This design was run with a modified .lib file in place of the original IHP SG13G2 PDK's. Gate delays, capacitances and power were changed (see the excerpt below), so these are not the results of the original IHP SG13G2. The PDK's .lef, .gds and wire RC files are unchanged.

===== config.mk =====
export PLATFORM = ihp-sg13g2
export DESIGN_NAME = phase_measure
export DESIGN_NICKNAME = d
export VERILOG_FILES = /design/src/rtl/phase_measure_pkg.sv /design/src/rtl/xing_detect.sv /design/src/rtl/phase_measure.sv
export SDC_FILE = /design/constraint.sdc
export NUM_CORES = 1
export LEC_CHECK = 0
export BUFFER_PORTS_ARGS = -buffer_cell sg13g2_buf_2
export CORE_MARGIN = 25
export CORE_UTILIZATION = 35
export CTS_CLUSTER_SIZE = 6
export DETAILED_ROUTE_END_ITERATION = 8
export LIB_FILES = /design/modified/sg13g2_stdcell_typ_1p20V_25C.lib
export PLACE_DENSITY_LB_ADDON = 0.05
export SLEW_MARGIN = 25
export SYNTH_ARGS = -nofsm -noshare
export SYNTH_HDL_FRONTEND = slang
export SYNTH_SLANG_ARGS = --single-unit
export TNS_END_PERCENT = 100

===== constraint.sdc =====
create_clock -name i_clk -period 1.37 [get_ports i_clk]
set_clock_uncertainty 0.05 [all_clocks]
set_input_delay 0.137 -clock i_clk [delete_from_list [all_inputs] [get_ports i_clk]]
set_output_delay 0.137 -clock i_clk [all_outputs]
set_load 0.1 [all_outputs]

===== src/rtl/phase_measure_pkg.sv =====
// ---------------------------------------------------------------------------
// phase_measure_pkg
// Shared definitions for the phase measurement block: the measurement FSM
// state encoding and the default sample width, counter width, crossing
// threshold, re-arm hysteresis and timeout constants.
// ---------------------------------------------------------------------------
package phase_measure_pkg;

   // Lag measurement FSM: waiting for a reference crossing, or counting
   // samples until the shifted stream crosses.
   typedef enum logic {
      ST_IDLE  = 1'b0,
      ST_COUNT = 1'b1
   } state_t;

   localparam int DEF_DW      = 12;
   localparam int DEF_CW      = 10;
   localparam int DEF_MID     = 2048;
   localparam int DEF_HYST    = 64;
   localparam int DEF_TIMEOUT = 1023;

endpackage


===== src/rtl/xing_detect.sv =====
// ---------------------------------------------------------------------------
// xing_detect
// Rising mid-scale crossing detector with re-arm hysteresis for one sample
// stream. A crossing is flagged combinationally on the valid sample that
// first reaches MID after the previous sample was below MID, provided the
// detector has been armed by some earlier sample below MID-HYST. A detected
// crossing disarms the detector, so dither around MID is counted once.
//
// Ports:
//    i_clk       system clock
//    i_rst_n     synchronous active-low reset (disarms, clears history)
//    i_in_valid  sample strobe; history only advances when high
//    i_sample    unsigned DW-bit sample
//    o_xing      crossing detected on the current valid sample
// ---------------------------------------------------------------------------
module xing_detect
   import phase_measure_pkg::*;
#(
   parameter int DW   = DEF_DW,
   parameter int MID  = DEF_MID,
   parameter int HYST = DEF_HYST
) (
   input  logic          i_clk,
   input  logic          i_rst_n,
   input  logic          i_in_valid,
   input  logic [DW-1:0] i_sample,
   output logic          o_xing
);

   localparam logic [DW-1:0] MID_V = DW'(MID);
   localparam logic [DW-1:0] ARM_V = DW'(MID - HYST);

   logic [DW-1:0] r_prev;
   logic          r_armed;
   logic          w_xing;

   assign w_xing = i_in_valid && r_armed && (r_prev < MID_V) && (i_sample >= MID_V);
   assign o_xing = w_xing;

   // Previous-sample history and arming flag. A crossing sample is always
   // >= MID, so it can never re-arm on the same sample it disarms.
   always_ff @(posedge i_clk) begin
      if (!i_rst_n) begin
         r_prev  <= '0;
         r_armed <= 1'b0;
      end else if (i_in_valid) begin
         r_prev <= i_sample;
         if (w_xing) begin
            r_armed <= 1'b0;
         end else if (i_sample < ARM_V) begin
            r_armed <= 1'b1;
         end
      end
   end

endmodule


===== src/rtl/phase_measure.sv =====
// ---------------------------------------------------------------------------
// phase_measure
// Measures the lag, in samples, of a phase-shifted sine stream behind its
// reference stream, plus the reference period, using rising mid-scale
// crossings. Results and pulses are registered and appear the clock after
// the valid sample that produced them.
//
// Ports:
//    i_clk            system clock
//    i_rst_n          synchronous active-low reset
//    i_in_valid       sample strobe for both streams
//    i_ref_in         reference sine sample
//    i_shf_in         phase-shifted sine sample
//    o_phase          lag modulo 256 (low byte of o_delay)
//    o_delay          raw lag count
//    o_period         samples between the last two reference crossings
//    o_phase_valid    one-cycle pulse: o_phase/o_delay updated
//    o_period_valid   one-cycle pulse: o_period updated
//    o_timeout        one-cycle pulse: a measurement was abandoned
// ---------------------------------------------------------------------------
module phase_measure
   import phase_measure_pkg::*;
#(
   parameter int DW      = DEF_DW,
   parameter int CW      = DEF_CW,
   parameter int MID     = DEF_MID,
   parameter int HYST    = DEF_HYST,
   parameter int TIMEOUT = DEF_TIMEOUT
) (
   input  logic          i_clk,
   input  logic          i_rst_n,
   input  logic          i_in_valid,
   input  logic [DW-1:0] i_ref_in,
   input  logic [DW-1:0] i_shf_in,
   output logic [7:0]    o_phase,
   output logic [CW-1:0] o_delay,
   output logic [CW-1:0] o_period,
   output logic          o_phase_valid,
   output logic          o_period_valid,
   output logic          o_timeout
);

   localparam logic [CW-1:0] TO_V = CW'(TIMEOUT);

   logic          w_ref_xing;
   logic          w_shf_xing;

   state_t        r_state;
   state_t        w_state_nxt;
   logic [CW-1:0] r_delay_cnt;
   logic [CW-1:0] w_delay_cnt_nxt;
   logic [CW-1:0] w_delay_inc;
   logic [CW-1:0] r_delay;
   logic [CW-1:0] w_delay_nxt;
   logic          r_phase_valid;
   logic          w_phase_valid_nxt;
   logic          w_meas_timeout;

   logic          r_per_run;
   logic          w_per_run_nxt;
   logic          r_per_sat;
   logic          w_per_sat_nxt;
   logic [CW-1:0] r_per_cnt;
   logic [CW-1:0] w_per_cnt_nxt;
   logic [CW-1:0] w_per_inc;
   logic [CW-1:0] r_period;
   logic [CW-1:0] w_period_nxt;
   logic          r_period_valid;
   logic          w_period_valid_nxt;
   logic          w_per_timeout;

   logic          r_timeout;

   xing_detect #(
      .DW   (DW),
      .MID  (MID),
      .HYST (HYST)
   ) u_ref_xing (
      .i_clk      (i_clk),
      .i_rst_n    (i_rst_n),
      .i_in_valid (i_in_valid),
      .i_sample   (i_ref_in),
      .o_xing     (w_ref_xing)
   );

   xing_detect #(
      .DW   (DW),
      .MID  (MID),
      .HYST (HYST)
   ) u_shf_xing (
      .i_clk      (i_clk),
      .i_rst_n    (i_rst_n),
      .i_in_valid (i_in_valid),
      .i_sample   (i_shf_in),
      .o_xing     (w_shf_xing)
   );

   // delay_cnt holds (samples since ref crossing - 1), so the lag reported
   // on a shf crossing is delay_cnt + 1.
   assign w_delay_inc = r_delay_cnt + CW'(1);
   assign w_per_inc   = r_per_cnt + CW'(1);

   // Lag measurement next-state logic. A coincident ref crossing in COUNT
   // both closes the running measurement and starts the next one.
   always_comb begin
      w_state_nxt       = r_state;
      w_delay_cnt_nxt   = r_delay_cnt;
      w_delay_nxt       = r_delay;
      w_phase_valid_nxt = 1'b0;
      w_meas_timeout    = 1'b0;
      if (i_in_valid) begin
         case (r_state)
            ST_IDLE: begin
               if (w_ref_xing) begin
                  w_delay_cnt_nxt = '0;
                  if (w_shf_xing) begin
                     w_delay_nxt       = '0;
                     w_phase_valid_nxt = 1'b1;
                  end else begin
                     w_state_nxt = ST_COUNT;
                  end
               end
            end
            ST_COUNT: begin
               if (w_shf_xing) begin
                  w_delay_nxt       = w_delay_inc;
                  w_phase_valid_nxt = 1'b1;
                  if (w_ref_xing) begin
                     w_delay_cnt_nxt = '0;
                  end else begin
                     w_state_nxt = ST_IDLE;
                  end
               end else if (w_ref_xing) begin
                  w_delay_cnt_nxt = '0;
               end else if (w_delay_inc == TO_V) begin
                  w_meas_timeout  = 1'b1;
                  w_delay_cnt_nxt = '0;
                  w_state_nxt     = ST_IDLE;
               end else begin
                  w_delay_cnt_nxt = w_delay_inc;
               end
            end
            default: begin
               w_state_nxt = ST_IDLE;
            end
         endcase
      end
   end

   // Reference period next-state logic. The counter starts at the first
   // ref crossing; after saturating it stays frozen until the next crossing,
   // which restarts it without reporting the overlong period.
   always_comb begin
      w_per_run_nxt      = r_per_run;
      w_per_sat_nxt      = r_per_sat;
      w_per_cnt_nxt      = r_per_cnt;
      w_period_nxt       = r_period;
      w_period_valid_nxt = 1'b0;
      w_per_timeout      = 1'b0;
      if (i_in_valid) begin
         if (w_ref_xing) begin
            if (r_per_run && !r_per_sat) begin
               w_period_nxt       = w_per_inc;
               w_period_valid_nxt = 1'b1;
            end
            w_per_run_nxt = 1'b1;
            w_per_sat_nxt = 1'b0;
            w_per_cnt_nxt = '0;
         end else if (r_per_run && !r_per_sat) begin
            if (w_per_inc == TO_V) begin
               w_per_sat_nxt = 1'b1;
               w_per_timeout = 1'b1;
            end else begin
               w_per_cnt_nxt = w_per_inc;
            end
         end
      end
   end

   // State, counters and registered results. Both abandon paths share one
   // timeout pulse.
   always_ff @(posedge i_clk) begin
      if (!i_rst_n) begin
         r_state        <= ST_IDLE;
         r_delay_cnt    <= '0;
         r_delay        <= '0;
         r_phase_valid  <= 1'b0;
         r_per_run      <= 1'b0;
         r_per_sat      <= 1'b0;
         r_per_cnt      <= '0;
         r_period       <= '0;
         r_period_valid <= 1'b0;
         r_timeout      <= 1'b0;
      end else begin
         r_state        <= w_state_nxt;
         r_delay_cnt    <= w_delay_cnt_nxt;
         r_delay        <= w_delay_nxt;
         r_phase_valid  <= w_phase_valid_nxt;
         r_per_run      <= w_per_run_nxt;
         r_per_sat      <= w_per_sat_nxt;
         r_per_cnt      <= w_per_cnt_nxt;
         r_period       <= w_period_nxt;
         r_period_valid <= w_period_valid_nxt;
         r_timeout      <= w_meas_timeout | w_per_timeout;
      end
   end

   assign o_phase        = r_delay[7:0];
   assign o_delay        = r_delay;
   assign o_period       = r_period;
   assign o_phase_valid  = r_phase_valid;
   assign o_period_valid = r_period_valid;
   assign o_timeout      = r_timeout;

endmodule


===== ihp-sg13g2_excerpts/config.mk =====
# Excerpt of ihp-sg13g2/config.mk
# The design's config.mk overrides what is set with ?=.
export DONT_USE_CELLS += \
sg13g2_lgcp_1 \
sg13g2_sighold \
sg13g2_slgcp_1 \
sg13g2_dfrbp_2
export MIN_ROUTING_LAYER    ?= Metal2
export MAX_ROUTING_LAYER    ?= Metal5

===== ihp-sg13g2_excerpts/tech.lef =====
# Excerpt of ihp-sg13g2/lef/sg13g2_tech.lef
LAYER Metal2
  TYPE ROUTING ;
  DIRECTION VERTICAL ;
  PITCH 0.48 ;
  WIDTH 0.20 ;
END Metal2
LAYER Metal3
  TYPE ROUTING ;
  DIRECTION HORIZONTAL ;
  PITCH 0.42 ;
  WIDTH 0.20 ;
END Metal3
LAYER Metal4
  TYPE ROUTING ;
  DIRECTION VERTICAL ;
  PITCH 0.48 ;
  WIDTH 0.20 ;
END Metal4
LAYER Metal5
  TYPE ROUTING ;
  DIRECTION HORIZONTAL ;
  PITCH 0.42 ;
  WIDTH 0.20 ;
END Metal5
# Excerpt of ihp-sg13g2/lef/sg13g2_stdcell.lef
SITE CoreSite
  CLASS CORE ;
  SIZE 0.48 BY 3.78 ;
END CoreSite

===== ihp-sg13g2_excerpts/setRC.tcl =====
# Excerpt of ihp-sg13g2/setRC.tcl
# kohm/um and pF/um, for estimates until the routed wires are extracted.
set_layer_rc -layer Metal2 -resistance 2.53519E-03 -capacitance 1.69121E-04
set_layer_rc -layer Metal3 -resistance 1.54329E-03 -capacitance 1.82832E-04
set_layer_rc -layer Metal4 -resistance 6.31424E-04 -capacitance 1.66454E-04
set_layer_rc -layer Metal5 -resistance 6.84051E-04 -capacitance 8.57431E-05
set_wire_rc -signal -resistance 2.07259E-03 -capacitance 1.73072E-04
set_wire_rc -clock -resistance 2.48603E-03 -capacitance 1.44812E-04

===== ihp-sg13g2_excerpts/modified/cells.lib =====
/* modified .lib: these are not the original PDK's values */
/* Excerpt of the modified library that the flow read. Cells: for some kinds of gate, the type with
   the most total area after synthesis. It also covers part of the worst setup path after synthesis.
   Delay tables are given for some arcs of that path, cut to the rows and columns near its slews and
   loads. Of an arc's conditions, only those that set its delay on the path are kept. The other
   tables are samples, cut to their first index points. Everything else is left out. */
/* /design/modified/sg13g2_stdcell_typ_1p20V_25C.lib (modified) */
library (sg13g2_stdcell_typ_1p20V_25C) {
  delay_model : table_lookup;
  capacitive_load_unit (1,pf);
  leakage_power_unit : "1pW";
  time_unit : "1ns";
  voltage_unit : "1V";
  nom_voltage : 1.2;
  power_lut_template (POWER_7x7ds1) {
    variable_1 : input_transition_time;
    variable_2 : total_output_net_capacitance;
  }
  lu_table_template (TIMING_DELAY_7x7ds1) {
    variable_1 : input_net_transition;
    variable_2 : total_output_net_capacitance;
  }
  power_lut_template (passive_POWER_7x1ds1) {
    variable_1 : input_transition_time;
  }
  cell (sg13g2_a21oi_1) {
    area : 9.072;
    cell_leakage_power : 146.531;
    pin (Y) {
      direction : "output";
      function : "!((A1*A2)+B1)";
      max_capacitance : 0.3;
    }
    pin (A1) {
      direction : "input";
      capacitance : 0.00295364;
    }
    pin (A2) {
      direction : "input";
      capacitance : 0.0029885;
    }
    pin (B1) {
      direction : "input";
      capacitance : 0.00282072;
    }
  }
  cell (sg13g2_a22oi_1) {
    area : 10.8486;
    pin (Y) {
      direction : "output";
      function : "!((A1*A2)+(B1*B2))";
      max_capacitance : 0.3;
      timing () {
        related_pin : "B1";
        timing_sense : negative_unate;
        timing_type : combinational;
        when : "(A1 * !A2)";
        cell_fall (TIMING_DELAY_7x7ds1) {
          index_1 ("0.174, 0.3294");
          index_2 ("0.001, 0.0234, 0.039");
          values ( \
            "0.091247, 0.227532, 0.304013", \
            "0.115207, 0.286009, 0.371912" \
          );
        }
      }
    }
    pin (A1) {
      direction : "input";
      capacitance : 0.00304154;
    }
    pin (A2) {
      direction : "input";
      capacitance : 0.00303378;
    }
    pin (B1) {
      direction : "input";
      capacitance : 0.00297711;
    }
    pin (B2) {
      direction : "input";
      capacitance : 0.00295508;
    }
  }
  cell (sg13g2_and2_1) {
    area : 9.072;
    cell_leakage_power : 130.73;
    pin (X) {
      direction : "output";
      function : "(A*B)";
      max_capacitance : 0.3;
    }
    pin (A) {
      direction : "input";
      capacitance : 0.00185607;
    }
    pin (B) {
      direction : "input";
      capacitance : 0.00185137;
    }
  }
  cell (sg13g2_and4_1) {
    area : 14.5152;
    pin (X) {
      direction : "output";
      function : "(A*B*C*D)";
      max_capacitance : 0.3;
      timing () {
        related_pin : "C";
        timing_sense : positive_unate;
        timing_type : combinational;
        cell_rise (TIMING_DELAY_7x7ds1) {
          index_1 ("0.0186, 0.0966, 0.174");
          index_2 ("0.001, 0.0234");
          values ( \
            "0.173667, 0.280182", \
            "0.209901, 0.316786", \
            "0.237518, 0.345873" \
          );
        }
      }
    }
    pin (A) {
      direction : "input";
      capacitance : 0.00172993;
    }
    pin (B) {
      direction : "input";
      capacitance : 0.00182193;
    }
    pin (C) {
      direction : "input";
      capacitance : 0.00181857;
    }
    pin (D) {
      direction : "input";
      capacitance : 0.00182438;
    }
  }
  cell (sg13g2_buf_1) {
    area : 7.2576;
    cell_leakage_power : 118.039;
    pin (X) {
      direction : "output";
      function : "A";
      max_capacitance : 0.3;
      timing () {
        related_pin : "A";
        timing_sense : positive_unate;
        timing_type : combinational;
        cell_rise (TIMING_DELAY_7x7ds1) {
          index_1 ("0.0186, 0.0966");
          index_2 ("0.001, 0.0234, 0.039");
          values ( \
            "0.0591441, 0.137225, 0.18908", \
            "0.0987394, 0.177581, 0.229521" \
          );
        }
      }
    }
    pin (A) {
      direction : "input";
      capacitance : 0.00215022;
    }
  }
  cell (sg13g2_dfrbpq_1) {
    area : 48.9888;
    cell_leakage_power : 673.881;
    pin (Q) {
      direction : "output";
      function : "IQ";
      max_capacitance : 0.3;
      timing () {
        related_pin : "CLK";
        timing_sense : non_unate;
        timing_type : rising_edge;
        cell_rise (TIMING_DELAY_7x7ds1) {
          index_1 ("0.0186, 0.0966");
          index_2 ("0.001, 0.0234");
          values ( \
            "0.156312, 0.221556", \
            "0.193883, 0.259702" \
          );
        }
      }
    }
    pin (CLK) {
      direction : "input";
      capacitance : 0.00213265;
      internal_power () {
        rise_power (passive_POWER_7x1ds1) {
          index_1 ("0.0186, 0.0966, 0.174");
          values ( \
            "0.00718042, 0.00692933, 0.00694648" \
          );
        }
      }
    }
    pin (D) {
      direction : "input";
      capacitance : 0.00109311;
    }
    pin (RESET_B) {
      direction : "input";
      capacitance : 0.00391673;
    }
    ff (IQ,IQN) {
      clear : "RESET_B'";
      clocked_on : "CLK";
      next_state : "D";
    }
  }
  cell (sg13g2_inv_1) {
    area : 5.4432;
    cell_leakage_power : 71.1936;
    pin (Y) {
      direction : "output";
      function : "!(A)";
      max_capacitance : 0.3;
      timing () {
        related_pin : "A";
        timing_sense : negative_unate;
        timing_type : combinational;
        cell_rise (TIMING_DELAY_7x7ds1) {
          index_1 ("0.0186, 0.0966, 0.174");
          index_2 ("0.001, 0.0234, 0.039");
          values ( \
            "0.0172743, 0.0713134, 0.107635", \
            "0.0334601, 0.106998, 0.144767", \
            "0.0415458, 0.135265, 0.177439" \
          );
        }
      }
    }
    pin (A) {
      direction : "input";
      capacitance : 0.00286745;
    }
  }
  cell (sg13g2_nand2_1) {
    area : 7.2576;
    cell_leakage_power : 75.5584;
    pin (Y) {
      direction : "output";
      function : "!(A*B)";
      max_capacitance : 0.3;
      timing () {
        related_pin : "A";
        timing_sense : negative_unate;
        timing_type : combinational;
        cell_rise (TIMING_DELAY_7x7ds1) {
          index_1 ("0.0186, 0.0966, 0.174");
          index_2 ("0.001, 0.0234, 0.039");
          values ( \
            "0.0288519, 0.110313, 0.165222", \
            "0.0555061, 0.164482, 0.22135", \
            "0.0688077, 0.207401, 0.271061" \
          );
        }
      }
      internal_power () {
        related_pin : "B";
        rise_power (POWER_7x7ds1) {
          index_1 ("0.0186, 0.0966");
          index_2 ("0.001, 0.0234");
          values ( \
            "0.00128516, 0.00138236", \
            "0.00118465, 0.00129268" \
          );
        }
      }
    }
    pin (A) {
      direction : "input";
      capacitance : 0.00320338;
    }
    pin (B) {
      direction : "input";
      capacitance : 0.00330571;
    }
  }
  cell (sg13g2_nor2_1) {
    area : 7.2576;
    cell_leakage_power : 77.9481;
    pin (Y) {
      direction : "output";
      function : "!(A+B)";
      max_capacitance : 0.3;
    }
    pin (A) {
      direction : "input";
      capacitance : 0.00291905;
    }
    pin (B) {
      direction : "input";
      capacitance : 0.0028023;
    }
  }
  cell (sg13g2_nor4_2) {
    area : 21.7728;
    pin (Y) {
      direction : "output";
      function : "!(A+B+C+D)";
      max_capacitance : 0.6;
      timing () {
        related_pin : "B";
        timing_sense : negative_unate;
        timing_type : combinational;
        cell_rise (TIMING_DELAY_7x7ds1) {
          index_1 ("0.0186, 0.0966");
          index_2 ("0.001, 0.0468, 0.078");
          values ( \
            "0.140451, 0.503196, 0.746754", \
            "0.173939, 0.538439, 0.782484" \
          );
        }
      }
    }
    pin (A) {
      direction : "input";
      capacitance : 0.00552852;
    }
    pin (B) {
      direction : "input";
      capacitance : 0.00548847;
    }
    pin (C) {
      direction : "input";
      capacitance : 0.00544518;
    }
    pin (D) {
      direction : "input";
      capacitance : 0.00531261;
    }
  }
  cell (sg13g2_o21ai_1) {
    area : 9.072;
    cell_leakage_power : 130.439;
    pin (Y) {
      direction : "output";
      function : "!((A1+A2)*B1)";
      max_capacitance : 0.3;
      timing () {
        related_pin : "A1";
        timing_sense : negative_unate;
        timing_type : combinational;
        cell_rise (TIMING_DELAY_7x7ds1) {
          index_1 ("0.0186, 0.0966");
          index_2 ("0.001, 0.0234, 0.039");
          values ( \
            "0.0568153, 0.190083, 0.281336", \
            "0.0810461, 0.217627, 0.309121" \
          );
        }
      }
    }
    pin (A1) {
      direction : "input";
      capacitance : 0.00289953;
    }
    pin (A2) {
      direction : "input";
      capacitance : 0.00287292;
    }
    pin (B1) {
      direction : "input";
      capacitance : 0.00276028;
    }
  }
  cell (sg13g2_or3_1) {
    area : 12.7008;
    cell_leakage_power : 101.196;
    pin (X) {
      direction : "output";
      function : "(A+B+C)";
      max_capacitance : 0.3;
      timing () {
        related_pin : "A";
        timing_sense : positive_unate;
        timing_type : combinational;
        cell_rise (TIMING_DELAY_7x7ds1) {
          index_1 ("0.0186, 0.0966, 0.174");
          index_2 ("0.001, 0.0234, 0.039");
          values ( \
            "0.0781132, 0.159958, 0.212847", \
            "0.127585, 0.209907, 0.262748", \
            "0.161219, 0.244863, 0.297658" \
          );
        }
      }
    }
    pin (A) {
      direction : "input";
      capacitance : 0.00267206;
    }
    pin (B) {
      direction : "input";
      capacitance : 0.00260346;
    }
    pin (C) {
      direction : "input";
      capacitance : 0.00247517;
    }
  }
  cell (sg13g2_tiehi) {
    area : 7.2576;
    cell_leakage_power : 83.6152;
    pin (L_HI) {
      direction : "output";
      function : "1";
    }
  }
  cell (sg13g2_xnor2_1) {
    area : 14.5152;
    cell_leakage_power : 255.145;
    pin (Y) {
      direction : "output";
      function : "!(A^B)";
      max_capacitance : 0.3;
      timing () {
        related_pin : "B";
        timing_sense : non_unate;
        timing_type : combinational;
        cell_fall (TIMING_DELAY_7x7ds1) {
          index_1 ("0.0966, 0.174");
          index_2 ("0.001, 0.0234");
          values ( \
            "0.0506479, 0.130175", \
            "0.0624922, 0.153511" \
          );
        }
      }
      internal_power () {
        related_pin : "B";
        rise_power (POWER_7x7ds1) {
          index_1 ("0.0186, 0.0966, 0.174");
          index_2 ("0.001, 0.0234, 0.039");
          values ( \
            "0.00946605, 0.0094267, 0.00921194", \
            "0.00906479, 0.00925239, 0.0092068", \
            "0.00907143, 0.00926898, 0.00920354" \
          );
        }
      }
    }
    pin (A) {
      direction : "input";
      capacitance : 0.00444121;
    }
    pin (B) {
      direction : "input";
      capacitance : 0.00401976;
    }
  }
}

Results with the modified .lib:
=== Word level (Yosys, flattened, before mapping) ===
Index checks and enable logic that the tools add are counted.

* Logic and storage cells: 90
* Bits in registers: 72
* Input port bits: 27

* Eq/ne operators: 6
* Add/subtract/negate cells: 2
* Multiplexer cells: 39
* Bitwise operators: 2
* Magnitude comparators: 6
* Reductions and logical operators: 21

{| class="wikitable"
|+ Operators with widths
! operator !! number
|-
| 10-bit 2-to-1 mux || 10
|-
| 10-bit case mux with 2 select lines || 2
|-
| 1-bit 2-to-1 mux || 25
|-
| 12-bit greater-or-equal comparator, second input constant || 2
|-
| 12-bit by 11-bit less-than comparator with 1-bit output, second input constant || 2
|-
| 12-bit less-than comparator, second input constant || 2
|-
| 10-bit by 1-bit adder with 10-bit output, second input constant || 2
|-
| 10-bit == test, second input constant || 2
|-
| 3-bit AND reduction || 4
|-
| 2-bit by 1-bit != test with 1-bit output, second input constant || 4
|-
| 2-bit AND reduction || 4
|-
| 2-bit nonzero test || 4
|-
| 1-bit logical AND || 7
|-
| 1-bit case mux with 2 select lines || 2
|-
| 4-bit AND reduction || 1
|-
| 1-bit logical NOT || 1
|-
| 1-bit NOT || 1
|-
| 1-bit bitwise OR || 1
|}

=== Longest topological paths before layout ===
* Word-level depth: 8
* Gate-level depth with buffers: 8
* Depth with buffers taken out: 5

=== Modules after synthesis ===
From an unflattened synthesis, not the netlist that was laid out.

* Cells, all modules: 308
* Area, all modules: 4,784.1 µm²

{| class="wikitable"
|+ By module, submodules not included
! module !! cells each !! area an instance (µm²) !! sequential area each (µm²) !! times used
|-
| phase_measure || 278 || 4,377.7 || 2,253.5 || 1
|-
| xing_detect || 15 || 203.2 || 98.0 || 2
|}

=== Worst setup path before layout ===
OpenSTA, ideal clock, no wires.

* Path kind: reg-to-reg
* Start point: register r_per_cnt[2]
* End point: register r_timeout, in the netlist o_timeout
* Period minus slack after synthesis: 1.246 ns
* Buffers on the path: 1
* Arrival time: 1.059 ns
* Path slack: 0.124 ns
* Required time: 1.184 ns
* Cell stages (with the launch flop): 7
* Path through: dfrbpq_1 > and4_1 > buf_1 > xnor2_1 > nor4_2 > a22oi_1 > nor3_1

* Longest elaborated chain between the ends: 7

{| class="wikitable"
|+ Ends and longest elaborated chain
! what !! line !! text
|-
| from (decl) || phase_measure.sv:63 || <nowiki>logic [CW-1:0] r_per_cnt;</nowiki>
|-
| from (signal assigned) || phase_measure.sv:201 || <nowiki>r_per_cnt <= w_per_cnt_nxt;</nowiki>
|-
| 10-bit by 1-bit adder with 10-bit output || phase_measure.sv:101 || <nowiki>assign w_per_inc = r_per_cnt + CW'(1);</nowiki>
|-
| 10-bit == test || phase_measure.sv:170 || <nowiki>if (w_per_inc == TO_V) begin</nowiki>
|-
| 1-bit 2-to-1 mux || phase_measure.sv:170 ||
|-
| 1-bit 2-to-1 mux || phase_measure.sv:169 || <nowiki>end else if (r_per_run && !r_per_sat) begin</nowiki>
|-
| 1-bit 2-to-1 mux || phase_measure.sv:161 || <nowiki>if (w_ref_xing) begin</nowiki>
|-
| 1-bit 2-to-1 mux || phase_measure.sv:160 || <nowiki>if (i_in_valid) begin</nowiki>
|-
| 1-bit bitwise OR || phase_measure.sv:204 || <nowiki>r_timeout <= w_meas_timeout | w_per_timeout;</nowiki>
|-
| to (signal assigned) || phase_measure.sv:204 ||
|-
| to (decl) || phase_measure.sv:72 || <nowiki>logic r_timeout;</nowiki>
|}

No other way between the ends.
A chain may end at the register's enable or synchronous reset.

=== Final worst setup path ===
* Start point: register r_delay_cnt[2]
* End point: register r_delay_cnt[7]

* Longest elaborated chain between the ends: 6

{| class="wikitable"
|+ Ends and longest elaborated chain
! what !! line !! text
|-
| from (decl) || phase_measure.sv:50 || <nowiki>logic [CW-1:0] r_delay_cnt;</nowiki>
|-
| from (signal assigned) || phase_measure.sv:196 || <nowiki>r_delay_cnt <= w_delay_cnt_nxt;</nowiki>
|-
| 10-bit by 1-bit adder with 10-bit output (*) || phase_measure.sv:100 || <nowiki>assign w_delay_inc = r_delay_cnt + CW'(1);</nowiki>
|-
| 10-bit == test || phase_measure.sv:135 || <nowiki>end else if (w_delay_inc == TO_V) begin</nowiki>
|-
| 10-bit 2-to-1 mux (*) || phase_measure.sv:135 ||
|-
| 10-bit 2-to-1 mux (*) || phase_measure.sv:133 || <nowiki>end else if (w_ref_xing) begin</nowiki>
|-
| 10-bit 2-to-1 mux (*) || phase_measure.sv:125 || <nowiki>if (w_shf_xing) begin</nowiki>
|-
| 10-bit case mux with 2 select lines (*) || phase_measure.sv:112 || <nowiki>case (r_state)</nowiki>
|}

Mark *: on every way between the ends. The rest lies on a longest branch, timed or not.

=== Use of the excerpt's cells after synthesis ===
{| class="wikitable"
|+ Instances and area
! cell type !! number !! area (µm²)
|-
| dfrbpq_1 || 50 || 2,449.4
|-
| xnor2_1 || 16 || 232.2
|-
| nand2_1 || 30 || 217.7
|-
| nor2_1 || 28 || 203.2
|-
| o21ai_1 || 21 || 190.5
|-
| a21oi_1 || 20 || 181.4
|-
| a22oi_1 || 13 || 141.0
|-
| and2_1 || 15 || 136.1
|-
| buf_1 || 18 || 130.6
|-
| inv_1 || 11 || 59.9
|-
| or3_1 || 2 || 25.4
|-
| nor4_2 || 1 || 21.8
|-
| and4_1 || 1 || 14.5
|-
| tiehi || 1 || 7.3
|-
| other types (16) || 77 || 863.7
|-
| total || 304 || 4,874.8
|}

=== Cell delays on the worst setup path before layout ===
OpenSTA, ideal clock, no wires.

* Path kind: reg-to-reg
* Clock arrival at the launching flip-flop: 0.0000 ns

{| class="wikitable"
|+ Arcs
! cell type !! pins !! edges !! slew at the input (ns) !! fanout !! load (pF) !! arc delay (ns)
|-
| dfrbpq_1 || CLK->Q || rise->rise || 0.0000 || 7 || 0.0224 || 0.2095
|-
| and4_1 || C->X || rise->rise || 0.0992 || 1 || 0.0022 || 0.2164
|-
| buf_1 || A->X || rise->rise || 0.0469 || 6 || 0.0219 || 0.1466
|-
| xnor2_1 || B->Y || rise->fall || 0.1165 || 1 || 0.0055 || 0.0703
|-
| nor4_2 || B->Y || fall->rise || 0.0421 || 3 || 0.0090 || 0.2142
|-
| a22oi_1 || B1->Y || rise->fall || 0.1958 || 1 || 0.0027 || 0.1054
|-
| nor3_1 || C->Y || fall->rise || 0.0744 || 1 || 0.0011 || 0.0972
|}

* Arrival time: 1.0595 ns
* Required time: 1.1836 ns
* Path slack: 0.1242 ns

Results with the modified .lib:
==> impl_metrics.ini <==
[logic_synthesis]
yosysMostFrequentCell = dfrbpq_1
synth_top_cell_by_area = dfrbpq_1
ys_types = 30
yosys.area.top_type_share = 0.5025
syn_area_sq_mm = 0.004875
synthTopCellsByCount = 50 x dfrbpq_1, 30 x nand2_1, 28 x nor2_1
synth.avg_cell_area_sq_um = 16.04
syn-instance-count = 304
ys_seq_area_frac = 0.5025
yosys_register_bits = 50
ys_warn_count = 1
ys.flop_type = dfrbpq_1
yosys-top-cells-area = dfrbpq_1 50%, xnor2_1 4.8%, nand2_1 4.5%, nor2_1 4.2%, o21ai_1 3.9%

[layout]
nNetsFinal = 461
syn2layout_area_growth_pct = 23.74
final_layout_size_suffix_gt1_frac = 0.2009
fillers = 843
fin_area_sq_mm = 0.006033
antenna_cells = 0

[clocking]
clockBufferDepth = 2
cts.clk_slew.worst_paths_ps = 50
cts_tree = done
cts_hold_buf = 0
clock-root-buffer = buf_4
clock_latency_ps = 270
cts_sinks = 50
h-tree-depth = 3
cts_buffers = 9

[routing]
first_pass_iters = 4
antenna_left = 0
wl_um = 9229
wl_per_cell_um = 21.07
vias = 2227
vias_per_cell = 5.084
drc_errors = 0
drtIter0Drc = 51

[timing]
rsz0062_at_grt = yes
finalCritPeriodShare = 0.9517
fmax_ghz = 0.7670
fanout_violations = 0
finalMaxSlewViolations = 0
relSlewSlack = 0.8932
fin_tns_setup_ps = 0
setup_viol = 0
worst_slew_pin_slew_ps = 267.7
hold_viol = 0
fin_crit_ps = 1304
fin_ws_ps = 66.15

[pwr]
ir_worst_vdd_mv = 3.764
p_per_area_mw_per_mm2 = 329.4
p_leak_nw = 652.9

[grt]
grtUsageTotal = 0.04583
grt-ovfl-total = 0
grt_pass1_vias = 2393
antenna_found_initial = 0
grt_first_pass_wirelength_um = 14860
grt_max_degree = 9

[setup_path]
cp.depth = 6
cpMaxStageDelayCell = or4_1
crit_fanout = 5
r2r_cells = 6
cp-end-kind = flop
critPathTopFamily = simple AND/OR/NAND/NOR gates
crit_chain = nand4_1 > or4_1 > buf_1 > nand4_1 > or3_1 > o21ai_1
setup.worst_path.start_class = flop
worstPathArrival_ps = 1420
required_ps = 1480
path_common_cell = nand4_1
crit_type = flop to flop
slowest_delay_ps = 350
critical_path_buf_inv_count = 1

[flow_run]
drv_cap = 0

[floorplan]
die_height_um = 168.0
core-area_sq_mm = 0.01328
die_x_um = 168.0
design.die.area_sq_mm = 0.02823
io_pins = 58
fp-row-count = 30
start_util = 0.3671
nWellTaps = 0

[placed_design]
gp_congestion = 0.5123
place_hpwl_um = 7434
io_buffers = 45
pre_cts_ws_ps = 2.315
place_area_sq_mm = 0.005717

[hold_path]
hold_path_class = primary input to flop
hold_depth = 3

[status]
status = finished clean
[cell usage in the layout, fill, tap and decap left out, types with 3 or more instances in the layout]
master,synthesis,routed
a21oi_1,20,18
xnor2_1,16,16
nand2b_1,10,9
dfrbpq_2,0,8
dfrbpq_1,50,42
tiehi,1,50
nand2_1,30,29
buf_1,18,49
a22oi_1,13,13
nor3_1,5,3
buf_2,4,50
nor2b_1,7,5
buf_4,0,10
nor2_1,28,27
and2_1,15,14
inv_1,11,11
o21ai_1,21,21
nand4_1,9,9
nor3_2,4,6
nand3_1,15,15
xor2_1,9,9
[routing by layer]
| layer | part of all wire | wire length, um | global-route usage | up-vias |
|---|---|---|---|---|
| Metal5 | 0.00087 | 8 | 0 | - |
| Metal3 | 0.51 | 4678 | 0.08316 | 13 |
| Metal2 | 0.49 | 4481 | 0.1018 | 941 |
| Metal4 | 0.0066 | 61 | 0 | 2 |
| Metal1 | - | - | - | 1271 |
[path summary, 6_finish.rpt]
path	start	endpoint	slack [ps]
setup reg to reg	r_delay_cnt[2]	r_delay_cnt[7]	70
hold / removal	i_shf_in[11]	u_shf_xing.r_prev[11]	20
hold reg to reg	o_delay[8]	o_delay[8]	250
setup / recovery	r_delay_cnt[2]	r_delay_cnt[7]	70
[logic make-up (layout without fill, tap and decap cells)]
family | count (synthesis) | in the layout | synth area share
AOI/OAI and AO/OA | 54 | 54 | 0.1052
DFF | 50 | 50 | 0.5025
buffers and inverters | 36 | 121 | 0.06104
xor gates and xnor gates | 25 | 25 | 0.07444
other | 1 | 50 | 0.001489
and+or+nand+nor | 138 | 138 | 0.2553
[through the flow]
stage / hold WS, ps / utilization / total power (W) / cells
finish: 22.31 / 0.4542 / 0.001987 / 438
CTS: 6.302 / 0.4455 / 0.002015 / 430
floorplan: 205.4 / - / 0.001367 / 353
global route: 8.310 / 0.4542 / 0.002088 / 438
detailed placement: 235.9 / 0.4305 / 0.001401 / 413
global placement: 231.8 / 0.4305 / 0.001401 / 413
[power breakdown]
group	internal, W	switching (W)	total (W)
logic	0.0000338	0.0000631	0.0000969
registers	0.00128	0.00000474	0.00129
clock network	0.000315	0.000285	0.000601
[registers in the layout, indices dropped and copies added, names as in the netlist, 10 cells and up]
name         cells
r_delay_cnt     10
o_period        10
r_per_cnt       10
o_delay         10
[final cells by class]
type	instances	area [sq um]	share of cell area
Sequential cell	50	2464	0.4084
Multi-Input combinational cell	217	2168	0.3594
Timing Repair Buffer	95	803.8	0.1332
Tie cell	50	362.9	0.06015
Clock buffer	15	174.2	0.02887
Inverter	11	59.88	0.009925
[timing repair]
action	CTS	global route
setup buffers	2	8
setup endpoints to repair	4	21
gates resized for setup	2	21
hold endpoints to repair	0	0
pin swaps	1	7
[worst min-delay path: cells and delay by family]
kind	cells	cell delay (ps)
AOI/OAI and AO/OA	1	60
buffers and inverters	1	80
and+or+nand+nor	1	40
(Power assumes the default switching activity.)
